### src/rtl/cp0_pkg.sv
// Shared constants and types for the coprocessor-0 interrupt controller.
package cp0_pkg;

   localparam logic [2:0] SEL_EPC     = 3'd0;
   localparam logic [2:0] SEL_STATUS  = 3'd1;
   localparam logic [2:0] SEL_MASK    = 3'd2;
   localparam logic [2:0] SEL_CAUSE   = 3'd3;
   localparam logic [2:0] SEL_COUNT   = 3'd4;
   localparam logic [2:0] SEL_COMPARE = 3'd5;

   localparam int unsigned ST_IE  = 0;
   localparam int unsigned ST_EXL = 1;

   localparam logic [5:0] ERET_FUNCT = 6'b011000;

   typedef enum logic {
      IDLE    = 1'b0,
      HANDLER = 1'b1
   } state_e;

endpackage

### src/rtl/prio_enc.sv
// Fixed-priority encoder: the lowest set request index wins.
module prio_enc #(
   parameter int unsigned W = 8,
   localparam int unsigned IW = (W > 1) ? $clog2(W) : 1
) (
   input  logic [W-1:0]  req,
   output logic          valid,
   output logic [IW-1:0] idx
);

   // Scan from the top down so the lowest set index is the last one written.
   always_comb begin
      valid = |req;
      idx   = '0;
      for (int unsigned i = W; i > 0; i--) begin
         if (req[i-1]) idx = IW'(i - 1);
      end
   end

endmodule

### src/rtl/cp0_intc.sv
// Coprocessor-0 exception/interrupt controller: edge-captured sticky sources,
// mask + fixed priority, EPC/Status/Mask/Cause, ERET return.
// Optional Count/Compare timer source enabled by defining CP0_TIMER_EN.
module cp0_intc
   import cp0_pkg::*;
#(
   parameter int unsigned          NUM_SRC  = 8,
   parameter int unsigned          DATA_W   = 32,
   parameter logic [DATA_W-1:0]    VEC_ADDR = 32'h0000_0004
) (
   input  logic               clk,
   input  logic               rst,
   input  logic [31:0]        inst,
   input  logic               cp0_en,
   input  logic [NUM_SRC-1:0] irq_src,
   input  logic [DATA_W-1:0]  pc_in,
   input  logic [DATA_W-1:0]  din,
   output logic [DATA_W-1:0]  dout,
   output logic               reg_write,
   output logic               is_eret,
   output logic               exc_take,
   output logic [DATA_W-1:0]  vec_pc,
   output logic [DATA_W-1:0]  epc_out,
   output logic               in_handler
);

`ifdef CP0_TIMER_EN
   localparam int unsigned NT = NUM_SRC + 1;
`else
   localparam int unsigned NT = NUM_SRC;
`endif
   localparam int unsigned IW = (NT > 1) ? $clog2(NT) : 1;

   state_e               state_q, state_d;
   logic [DATA_W-1:0]    epc_q, epc_d;
   logic                 ie_q, ie_d;
   logic                 exl_q, exl_d;
   logic [NT-1:0]        mask_q, mask_d;
   logic [7:0]           code_q, code_d;
   logic [NT-1:0]        pend_q, pend_d;
   logic [NUM_SRC-1:0]   src_q, src_d;
`ifdef CP0_TIMER_EN
   logic [DATA_W-1:0]    count_q, count_d;
   logic [DATA_W-1:0]    cmp_q, cmp_d;
`endif

   logic [2:0]    sel;
   logic          mtc0;
   logic          win_valid;
   logic [IW-1:0] win_idx;
   logic          unused_inst;

   assign unused_inst = ^{inst[31:24], inst[22:14], inst[10:6]};

   prio_enc #(.W(NT)) u_prio (
      .req   (pend_q & mask_q),
      .valid (win_valid),
      .idx   (win_idx)
   );

   // Instruction decode and the combinational take decision.
   always_comb begin
      sel        = inst[13:11];
      mtc0       = cp0_en & inst[23];
      is_eret    = cp0_en & (inst[5:0] == ERET_FUNCT);
      reg_write  = cp0_en & ~inst[23] & ~is_eret;
      exc_take   = (state_q == IDLE) & ie_q & win_valid;
      vec_pc     = VEC_ADDR;
      epc_out    = epc_q;
      in_handler = (state_q == HANDLER);
   end

   // Next-state logic: pending capture, FSM, and MTC0 writes.
   always_comb begin
      state_d = state_q;
      epc_d   = epc_q;
      ie_d    = ie_q;
      exl_d   = exl_q;
      mask_d  = mask_q;
      code_d  = code_q;
      src_d   = irq_src;
      pend_d  = pend_q;
`ifdef CP0_TIMER_EN
      count_d = count_q + 1'b1;
      cmp_d   = cmp_q;
      if (mtc0 && sel == SEL_COUNT)   count_d = din;
      if (mtc0 && sel == SEL_COMPARE) begin
         cmp_d          = din;
         pend_d[NT-1]   = 1'b0;
      end
`endif
      // Clears are applied before sets so a coincident new edge survives.
      if (exc_take) pend_d[win_idx] = 1'b0;
      pend_d[NUM_SRC-1:0] = pend_d[NUM_SRC-1:0] | (irq_src & ~src_q);
`ifdef CP0_TIMER_EN
      if (count_q == cmp_q) pend_d[NT-1] = 1'b1;
`endif

      case (state_q)
         IDLE: begin
            if (exc_take) begin
               state_d = HANDLER;
               epc_d   = pc_in;
               code_d  = 8'(win_idx) + 8'd1;
               exl_d   = 1'b1;
            end
         end
         HANDLER: begin
            if (is_eret) begin
               state_d = IDLE;
               exl_d   = 1'b0;
            end
         end
         default: state_d = IDLE;
      endcase

      if (mtc0 && !exc_take) begin
         if (sel == SEL_EPC)    epc_d = din;
         if (sel == SEL_STATUS) ie_d  = din[ST_IE];
      end
      if (mtc0 && sel == SEL_MASK) mask_d = din[NT-1:0];
   end

   // State registers with synchronous reset.
   always_ff @(posedge clk) begin
      if (rst) begin
         state_q <= IDLE;
         epc_q   <= '0;
         ie_q    <= 1'b0;
         exl_q   <= 1'b0;
         mask_q  <= '0;
         code_q  <= '0;
         pend_q  <= '0;
         src_q   <= '0;
`ifdef CP0_TIMER_EN
         count_q <= '0;
         cmp_q   <= '0;
`endif
      end else begin
         state_q <= state_d;
         epc_q   <= epc_d;
         ie_q    <= ie_d;
         exl_q   <= exl_d;
         mask_q  <= mask_d;
         code_q  <= code_d;
         pend_q  <= pend_d;
         src_q   <= src_d;
`ifdef CP0_TIMER_EN
         count_q <= count_d;
         cmp_q   <= cmp_d;
`endif
      end
   end

   // MFC0 read mux, zero latency.
   always_comb begin
      dout = '0;
      case (sel)
         SEL_EPC:    dout = epc_q;
         SEL_STATUS: begin
            dout[ST_IE]  = ie_q;
            dout[ST_EXL] = exl_q;
         end
         SEL_MASK:   dout[NT-1:0] = mask_q;
         SEL_CAUSE:  begin
            dout[7:0]    = code_q;
            dout[8 +: NT] = pend_q;
         end
`ifdef CP0_TIMER_EN
         SEL_COUNT:   dout = count_q;
         SEL_COMPARE: dout = cmp_q;
`else
         SEL_COUNT:   dout = '0;
         SEL_COMPARE: dout = '0;
`endif
         default:    dout = '0;
      endcase
   end

endmodule

### config.mk
export PLATFORM = ihp-sg13g2
export DESIGN_NAME = cp0_intc
export DESIGN_NICKNAME = d
export VERILOG_FILES = /design/src/rtl/cp0_pkg.sv /design/src/rtl/prio_enc.sv /design/src/rtl/cp0_intc.sv
export SDC_FILE = /design/constraint.sdc
export NUM_CORES = 1
export LEC_CHECK = 0
export CAP_MARGIN = 20
export CELL_PAD_IN_SITES_DETAIL_PLACEMENT = 1
export CELL_PAD_IN_SITES_GLOBAL_PLACEMENT = 2
export CORE_UTILIZATION = 37
export CTS_CLUSTER_DIAMETER = 30
export DETAILED_ROUTE_END_ITERATION = 8
export DONT_BUFFER_PORTS = 1
export PLACE_DENSITY = 0.9
export SLEW_MARGIN = 20
export SYNTH_ARGS = -nofsm -noshare
export SYNTH_HDL_FRONTEND = slang
export SYNTH_SLANG_ARGS = --single-unit
### constraint.sdc
create_clock -name clk -period 1.4 [get_ports clk]
set_input_delay 0.07 -clock clk [delete_from_list [all_inputs] [get_ports clk]]
set_output_delay 0.07 -clock clk [all_outputs]
set_load 0.05 [all_outputs]
==> summary.md, run 1 <==
| Metric | Value |
|---|---|
| Hold Path Origin | `inst[13]` |
| Worst Path Required | `1.60 ns` |
| CTS Buffer Depth | `2` |
| Area growth syn-to-layout | `41.4%` |
| Syn Std Cell Area | `6700 sq um` |
| Fin crit period | `1.43 ns` |
| CTS Buf Count | `17` |
| Post-Route WL | `21.8 mm` |
| Clock Tree Root | `buf_4` |
| Max Cap Violations | `0` |
| Routed Antenna Nets | `0` |
| Worst Path Arrival | `1.63 ns` |
| DPL Wire Length | `15.3 mm` |
| DRT iter0 DRCs | `228` |
| GP Congestion | `0.621` |
| H-tree Lvls | `4` |
| Rel. slew slack | `0.874` |
| R2R depth | `14` |
| Well Taps | `0` |
| Failing checks | `max-fanout violations, negative setup slack` |
| Reg-to-reg endpoint | `code_q[2]` |
| TritonCTS clock tree | `done` |
| Max Freq | `699 MHz` |
| Metal4 WL post-DR | `570 um` |
| Hold WS | `0.0589 ns` |
| Max Slew Vio Count | `0` |
| Yosys warns | `1` |
| Grt ovf | `0` |
| Vias | `3,786` |
| Core box area | `17,700 sq um` |
| Cells after Synth | `439` |
| Metal2 WL | `11.7 mm` |
| Die Height | `170 um` |
| Starting Density | `0.378` |
| RSZ-0062 raised after global routing | `yes` |
| Synth Register Bits | `63` |
| Initial antenna violation count | `0` |
| Residual DRC count | `0` |
| Final antenna diode count | `0` |
| Total iterations of the first detailed-routing run | `4` |
| Clock Sinks | `63` |
| Power Dens Cells | `460 nW/um^2` |
| Fin. Hold Viols | `0` |
| Worst reg2reg startpoint | `mask_q[6]` |
| PnR worst setup slack | `-0.0312 ns` |
| Clk pin slew, worst setup/hold paths | `0.03 ns` |
| Site Rows | `35` |
| WHS Endpoint | `ie_q` |
| Critical path startpoint category | `flip-flop` |
| Most frequent cells in the layout | `dlygate4sd3_1, buf_1, tiehi, dfrbpq_1, nor2_1` |
| Post-synthesis sequential area ratio | `0.460` |
| Largest net degree at the start of global routing | `40` |
| Worst Tran Pin Value | `0.315 ns` |
| # IOs | `207` |
| Peak supply drop | `3.90 mV` |
| First-pass GRT wire length | `31.6 mm` |
| Port bufs | `0` |
| Leading area contributor after synthesis | `dfrbpq_1` |
| Gr usage total | `0.101` |
| Worst min path class | `in2reg` |
| Yosys top cell area share | `0.460` |
| Share of layout cells above drive strength 1 | `0.0772` |
| Die ar. | `28,800 sq um` |
| Final setup violation count | `1` |
| Period utilisation layout | `1.02` |
| CP Max Fanout | `3` |
| Crit. End Element | `flip-flop` |
| Fin nets | `769` |
| Vias/cell | `5.73` |
| Flop2flop setup slack | `-0.03 ns` |
| Avg WL per Cell | `33.0 um` |
| Metal3 wire len | `9.52 mm` |
| CP Class | `reg2reg` |
| Vias in the first global route | `3,971` |
| Mean area per synthesized cell | `15.3 sq um` |
| Outcome | `finished, violations left` |
| Placed cell areas | `7380 sq um` |
| Pins over their fanout limit | `1` |
| Static Leak | `516 nW` |
| Hold path cells | `4` |
| Post-Route Skew | `0.00439 ns` |
| Die width | `170 um` |
| Insertion delay to the later sink of the worst-skew pair | `0.33 ns` |
| Main area contributors after synthesis | `dfrbpq_1, a221oi_1, nor2b_1` |
| Yosys cell types | `27` |
| Commonest non-fill, non-tap cell in the layout | `dlygate4sd3_1` |
| Cell area after layout | `9480 sq um` |
[Yosys cell counts]
library cell / count
inv_1: 9
buf_8: 2
nand2b_1: 8
nor2b_1: 47
and4_1: 2
nor3_2: 11
nand4_1: 4
o21ai_1: 6
and3_1: 1
nand3_1: 3
nor3_1: 25
nand2_2: 1
mux2_1: 6
tielo: 1
nor4_1: 2
dfrbpq_1: 63
a221oi_1: 34
tiehi: 1
a21oi_1: 22
a22oi_1: 17
nand2_1: 30
buf_1: 48
a21o_1: 4
and2_1: 23
buf_2: 15
mux4_1: 2
nor2_1: 52
[flip-flops by register name (all words and copies together), names as in the netlist]
signal,flops
epc_out,32
mask_q,8
ie_q,1
code_q,4
exl_q,1
pend_q,8
src_q,8
in_handler,1
[per-stage QoR]
stage          worst slack, ns  utilization  TNS [ns]  power, mW  std cells
3_3_place_gp            0.0485        0.417         0       2.79        531
2_1_floorplan            0.251            -         0       2.78        532
3_5_place_dp            0.0203        0.417         0       2.80        531
4_1_cts                 0.0400        0.527         0       4.37        644
5_1_grt                -0.0858        0.535    -0.224       4.50        661
6_report               -0.0312        0.535   -0.0312       4.36        661
[repair_timing]
| item | in CTS | in global routing |
|---|---|---|
| pin swaps | 1 | 6 |
| setup endpoints to repair | 2 | 9 |
| setup buffers | 2 | 11 |
| hold buffers | 93 | 0 |
| gates resized for setup | 5 | 7 |
| endpoints found under the hold margin | 63 | 0 |
[routing by layer]
layer	up-vias	part of all wire	track usage
Metal5	-	0	0
Metal2	1798	0.54	0.259
Metal1	1907	-	-
Metal4	0	0.026	0.00175
Metal3	81	0.44	0.156
[power by group]
group,internal [mW],switching (mW)
registers,2.49,0.0424
logic,0.196,0.242
clock network,0.862,0.525
total,3.55,0.809
[final cells by class]
type / instances / area, sq um
Clock buffer: 17 / 392
Clock inverter: 1 / 5.44
Fill cell: 1204 / 8240
Inverter: 9 / 50.8
Multi-Input combinational cell: 300 / 3030
Sequential cell: 63 / 3100
Tie cell: 95 / 689
Timing Repair Buffer: 176 / 2220
[cells by family (layout without fill, tap and decap cells)]
logic type / count (synthesis) / count (layout) / synth area share
AO/OA/AOI/OAI: 83 / 83 / 0.147
buffers and inverters: 74 / 203 / 0.0866
AND/OR/NAND/NOR: 209 / 209 / 0.277
multiplexers: 8 / 8 / 0.0276
other: 2 / 95 / 0.00217
flip-flops: 63 / 63 / 0.460
[worst max-delay path by stage]
stage               startpoint     endpoint  slack, ns  depth (start not counted)
finish               mask_q[6]    code_q[2]      -0.03                         14
global route         mask_q[6]    code_q[2]      -0.09                         14
CTS                  pend_q[6]   epc_out[7]       0.04                          8
detailed placement   pend_q[2]    code_q[0]       0.02                          7
global placement     pend_q[2]  epc_out[27]       0.05                          7
floorplan            pend_q[2]         ie_q       0.25                          7
[worst max-delay path: stages (launching register included)]
cell	delay [ns]
dfrbpq_1	0.20
a22oi_1	0.17
buf_1	0.12
buf_1	0.07
buf_1	0.07
buf_1	0.07
buf_1	0.07
buf_1	0.07
buf_1	0.07
buf_1	0.06
buf_1	0.06
buf_1	0.08
a21oi_1	0.07
o21ai_1	0.05
a21oi_1	0.08
Note: power is estimated with default switching activity, not from simulation.
==> run 2, diff against run 1 <==
Settings changed: CORE_UTILIZATION 37 to 38, CTS_BUF_LIST from default to sg13g2_buf_4 sg13g2_buf_8, PLACE_DENSITY 0.9 to 0.92.
==> summary.md, run 2 (synthesized netlist as in run 1, its figures left out) <==
| Metric | Value |
|---|---|
| Gr usage total | `0.0991` |
| Port bufs | `0` |
| Hold path cells | `2` |
| Critical path startpoint category | `flip-flop` |
| Initial antenna violation count | `0` |
| DRT iter0 DRCs | `248` |
| First-pass GRT wire length | `30.7 mm` |
| Post-Route WL | `21.1 mm` |
| Die Height | `168 um` |
| Vias in the first global route | `3,908` |
| Total iterations of the first detailed-routing run | `4` |
| Max FFs per register | `32` |
| WHS Endpoint | `exl_q` |
| # IOs | `207` |
| Max Slew Vio Count | `0` |
| Max Freq | `755 MHz` |
| Hold Path Origin | `cp0_en` |
| Avg WL per Cell | `32.4 um` |
| Power Dens Cells | `466 nW/um^2` |
| Outcome | `finished, violations left` |
| Site Rows | `34` |
| Well Taps | `0` |
| Share of layout cells above drive strength 1 | `0.0614` |
| Vias/cell | `5.71` |
| Pins over their fanout limit | `1` |
| Die ar. | `28,200 sq um` |
| GP Congestion | `0.599` |
| TritonCTS clock tree | `done` |
| Reg-to-reg endpoint | `epc_out[19]` |
| Final Util | `0.546` |
| Core box area | `17,000 sq um` |
| Worst reg2reg startpoint | `pend_q[0]` |
| Flop2flop setup slack | `0.08 ns` |
| Most frequent cells in the layout | `dlygate4sd3_1, buf_1, tiehi, dfrbpq_1, nor2_1` |
| Final setup violation count | `0` |
| Area growth syn-to-layout | `38.8%` |
| Clk pin slew, worst setup/hold paths | `0.03 ns` |
| Post-Route Skew | `0.00664 ns` |
| Fin crit period | `1.32 ns` |
| Grt ovf | `0` |
| Rel. slew slack | `0.868` |
| Die width | `168 um` |
| Worst Path Required | `1.61 ns` |
| DPL Wire Length | `14.7 mm` |
| Placed cell areas | `7330 sq um` |
| CTS Buf Count | `17` |
| Fin. Hold Viols | `0` |
| Commonest non-fill, non-tap cell in the layout | `dlygate4sd3_1` |
| CTS Buffer Depth | `2` |
| Largest net degree at the start of global routing | `39` |
| R2R depth | `7` |
| Total Neg Setup Slack | `0 ns` |
| Routed Antenna Nets | `0` |
| Worst Path Arrival | `1.53 ns` |
| Clock Sinks | `63` |
| CP Class | `reg2reg` |
| Max Cap Violations | `0` |
| Cell area after layout | `9300 sq um` |
| Final antenna diode count | `0` |
| CP Max Fanout | `8` |
| Static Leak | `479 nW` |
| PnR worst setup slack | `0.0761 ns` |
| Residual DRC count | `0` |
| Insertion delay to the later sink of the worst-skew pair | `0.33 ns` |
| Failing checks | `max-fanout violations` |
| RSZ-0062 raised after global routing | `yes` |
| Fin nets | `759` |
| Worst Tran Pin Value | `0.330 ns` |
| H-tree Lvls | `4` |
| Worst min path class | `in2reg` |
| Dpl ws | `0.0752 ns` |
| Clock Tree Root | `buf_4` |
| Starting Density | `0.394` |
| Peak supply drop | `4.25 mV` |
| Period utilisation layout | `0.946` |
| Vias | `3,715` |
| Crit. End Element | `flip-flop` |
==> run 2: cell count changes in the layout (fill, tap and decap cells not counted) <==
cell and change:
dfrbpq_2 -5, buf_4 -4, dfrbpq_1 +5, dlygate4sd3_1 -2, buf_1 -3, inv_1 +1
inv_2 -1, buf_2 +2, buf_8 -3
==> run 2: layout make-up <==
| type | count | area, sq um |
|---|---|---|
| clock buffer | 17 | 392 |
| fill | 1164 | 7720 |
| multi-input combinational | 300 | 3030 |
| clock inverter | 1 | 5.44 |
| sequential | 63 | 3090 |
| timing repair buffer | 166 | 2050 |
| inverter | 9 | 49.0 |
| tie | 95 | 689 |
==> run 2: worst max-delay path, cell delays in order, from the launching register on <==
cell and delay [ns]:
dfrbpq_1 0.22, a22oi_1 0.11, nand4_1 0.16, buf_1 0.12
buf_1 0.13, buf_2 0.15, a221oi_1 0.21, nor3_1 0.09
==> run 2: per-stage QoR <==
step	hold WS (ns)	std cells	power, mW
after floorplan	0.129	532	2.78
after global placement	0.154	531	2.79
after detailed placement	0.152	531	2.79
after CTS	0.00911	642	4.36
after global routing	0.0178	651	4.48
final	0.0219	651	4.34
==> run 2: worst max path at each step <==
stage,from,to,slack (ns),cells after the start
global route,mask_q[7],epc_out[19],-0.02,7
detailed placement,pend_q[2],exl_q,0.08,6
floorplan,pend_q[2],ie_q,0.25,7
global placement,pend_q[2],exl_q,0.13,6
CTS,pend_q[0],epc_out[23],0.01,7
finish,pend_q[0],epc_out[19],0.08,7
==> run 2: where the power goes <==
part | internal, mW | switching [mW]
clock | 0.862 | 0.524
combinational | 0.192 | 0.232
sequential | 2.49 | 0.0420
==> run 2: per-layer routing <==
| metal | wire (um) | part of all wire | track usage | vias to the layer above |
|---|---|---|---|---|
| Metal4 | 381 | 0.018 | 0.000808 | 0 |
| Metal3 | 9600 | 0.45 | 0.159 | 71 |
| Metal1 | - | - | - | 1885 |
| Metal5 | 0 | 0 | 0 | - |
| Metal2 | 11100 | 0.53 | 0.247 | 1759 |
==> run 2: repair_timing <==
item                                   in CTS  in global routing
setup endpoints to repair                   1                 22
endpoints found under the hold margin      63                  0
resized for setup                           1                  3
setup buffers                               2                  3
hold buffers                               91                  0
pin swaps                                   1                  2
==> run 3, diff against run 2 <==
Settings changed: HOLD_SLACK_MARGIN from default to 0.1.
Clock period 1.4 ns to 1.34 ns, I/O delays scaled along.
==> summary.md, run 3 (synthesized netlist as in run 1, its figures left out) <==
| Metric | Value |
|---|---|
| Outcome | `finished, violations left` |
| Failing checks | `max-fanout violations` |
| Area of the multi-input gates | `3030 sq um` |
| Fin. Hold Viols | `0` |
| Peak supply drop | `9.80 mV` |
| Commonest non-fill, non-tap cell in the layout | `dlygate4sd3_1` |
| Hold Path Origin | `inst[12]` |
| Well Taps | `0` |
| Starting Density | `0.394` |
| Post-Route WL | `21.2 mm` |
| Site Rows | `34` |
| Max Slew Vio Count | `0` |
| Insertion delay to the later sink of the worst-skew pair | `0.34 ns` |
| Critical path startpoint category | `flip-flop` |
| Tot Pwr | `4.54 mW` |
| Worst min path class | `in2reg` |
| Crit path launch | `mask_q[7]` |
| Fill count | `1,165` |
| Final setup violation count | `0` |
| Max Freq | `753 MHz` |
| Fin crit period | `1.33 ns` |
| Clk pin slew, worst setup/hold paths | `0.03 ns` |
| Largest net degree at the start of global routing | `60` |
| Port bufs | `0` |
| Routed Antenna Nets | `0` |
| PnR worst setup slack | `0.0126 ns` |
| GR Util Metal2 | `0.215` |
| Grt ovf | `0` |
| Metal3 Usage GRT | `0.146` |
| CP Max Fanout | `8` |
| Total iterations of the first detailed-routing run | `4` |
| First-pass GRT wire length | `27.4 mm` |
| Hold WS | `0.119 ns` |
| Static Leak | `478 nW` |
| Max Cap Violations | `0` |
| Avg WL per Cell | `32.9 um` |
| Clock Sinks | `63` |
| Worst reg2reg startpoint | `mask_q[7]` |
| # IOs | `207` |
| Register area | `3090 sq um` |
| DPL Wire Length | `14.5 mm` |
| Die width | `168 um` |
| Final antenna diode count | `0` |
| Final Util | `0.549` |
| Core box area | `17,000 sq um` |
| Fin nets | `753` |
| Area growth syn-to-layout | `39.4%` |
| RSZ-0062 raised after global routing | `yes` |
| Pins over their fanout limit | `2` |
| Vias/cell | `5.85` |
| Rel. slew slack | `0.855` |
| CTS Buffer Depth | `2` |
| Vias | `3,773` |
| H-tree Lvls | `4` |
| GP Congestion | `0.600` |
| Vias in the first global route | `3,620` |
| Post-Route Skew | `0.00507 ns` |
| TritonCTS clock tree | `done` |
| Period utilisation layout | `0.991` |
| Max FFs per register | `32` |
| Die ar. | `28,200 sq um` |
| Worst Tran Pin Value | `0.363 ns` |
| Residual DRC count | `0` |
| CTS Buf Count | `17` |
| Die Height | `168 um` |
| Dpl ws | `-0.0233 ns` |
| Gr usage total | `0.0884` |
| Crit. End Element | `flip-flop` |
| Initial antenna violation count | `0` |
| Share of layout cells above drive strength 1 | `0.0729` |
| CP Class | `reg2reg` |
| Clock Tree Root | `buf_4` |
| Worst Path Arrival | `1.54 ns` |
| Most frequent cells in the layout | `dlygate4sd3_1, tiehi, dfrbpq_1, buf_1, nor2_1` |
| Busiest layer in global routing | `Metal2` |
| Power Dens Cells | `486 nW/um^2` |
| Total Neg Setup Slack | `0 ns` |
| Metal4 global-route usage | `0` |
| Worst Path Required | `1.55 ns` |
| DRT iter0 DRCs | `251` |
## run 3: final cells by class
type                    count  area share
clock buffers              17      0.0419
clock inverters             1    0.000582
inverters                   9     0.00582
multi-input cells         300       0.324
flip-flops and latches     63       0.331
tie cells                  95      0.0738
repair buffers            160       0.223
## run 3: through the flow
step | cell area [sq um] | cells
floorplan | 7380 | 532
global route | 9350 | 645
CTS | 8260 | 583
detailed placement | 7300 | 529
finish | 9350 | 645
global placement | 7300 | 529
## run 3: final timing paths
path | to | slack (ns) | cells past startpoint
setup reg to reg | epc_out[20] | 0.01 | 7
hold / removal | epc_out[12] | 0.12 | 4
setup / recovery | epc_out[20] | 0.01 | 7
hold reg to reg | code_q[3] | 0.30 | 2
## run 3: routing by layer
layer / part of all wire / wire (um)
Metal2: 0.53 / 11300
Metal4: 0.028 / 596
Metal5: 0 / 0
Metal3: 0.44 / 9320
## run 3: worst max-delay path, cell delays in order, from the launching register on
cell and delay, ns:
dfrbpq_1 0.21, a22oi_1 0.13, nand4_1 0.17, buf_2 0.12
buf_1 0.12, buf_2 0.16, a221oi_1 0.22, nor3_1 0.07
## run 3: report_power, final
part           internal, mW  switching (mW)
Clock                 0.901           0.554
Sequential             2.60          0.0405
Combinational         0.200           0.248
## run 3: timing repair
action                     CTS  global route
gates resized for setup      8            12
hold endpoints to repair    63            40
setup endpoints to repair   20            38
setup buffers                8             0
hold buffers                30            63
pin swaps                    3             3
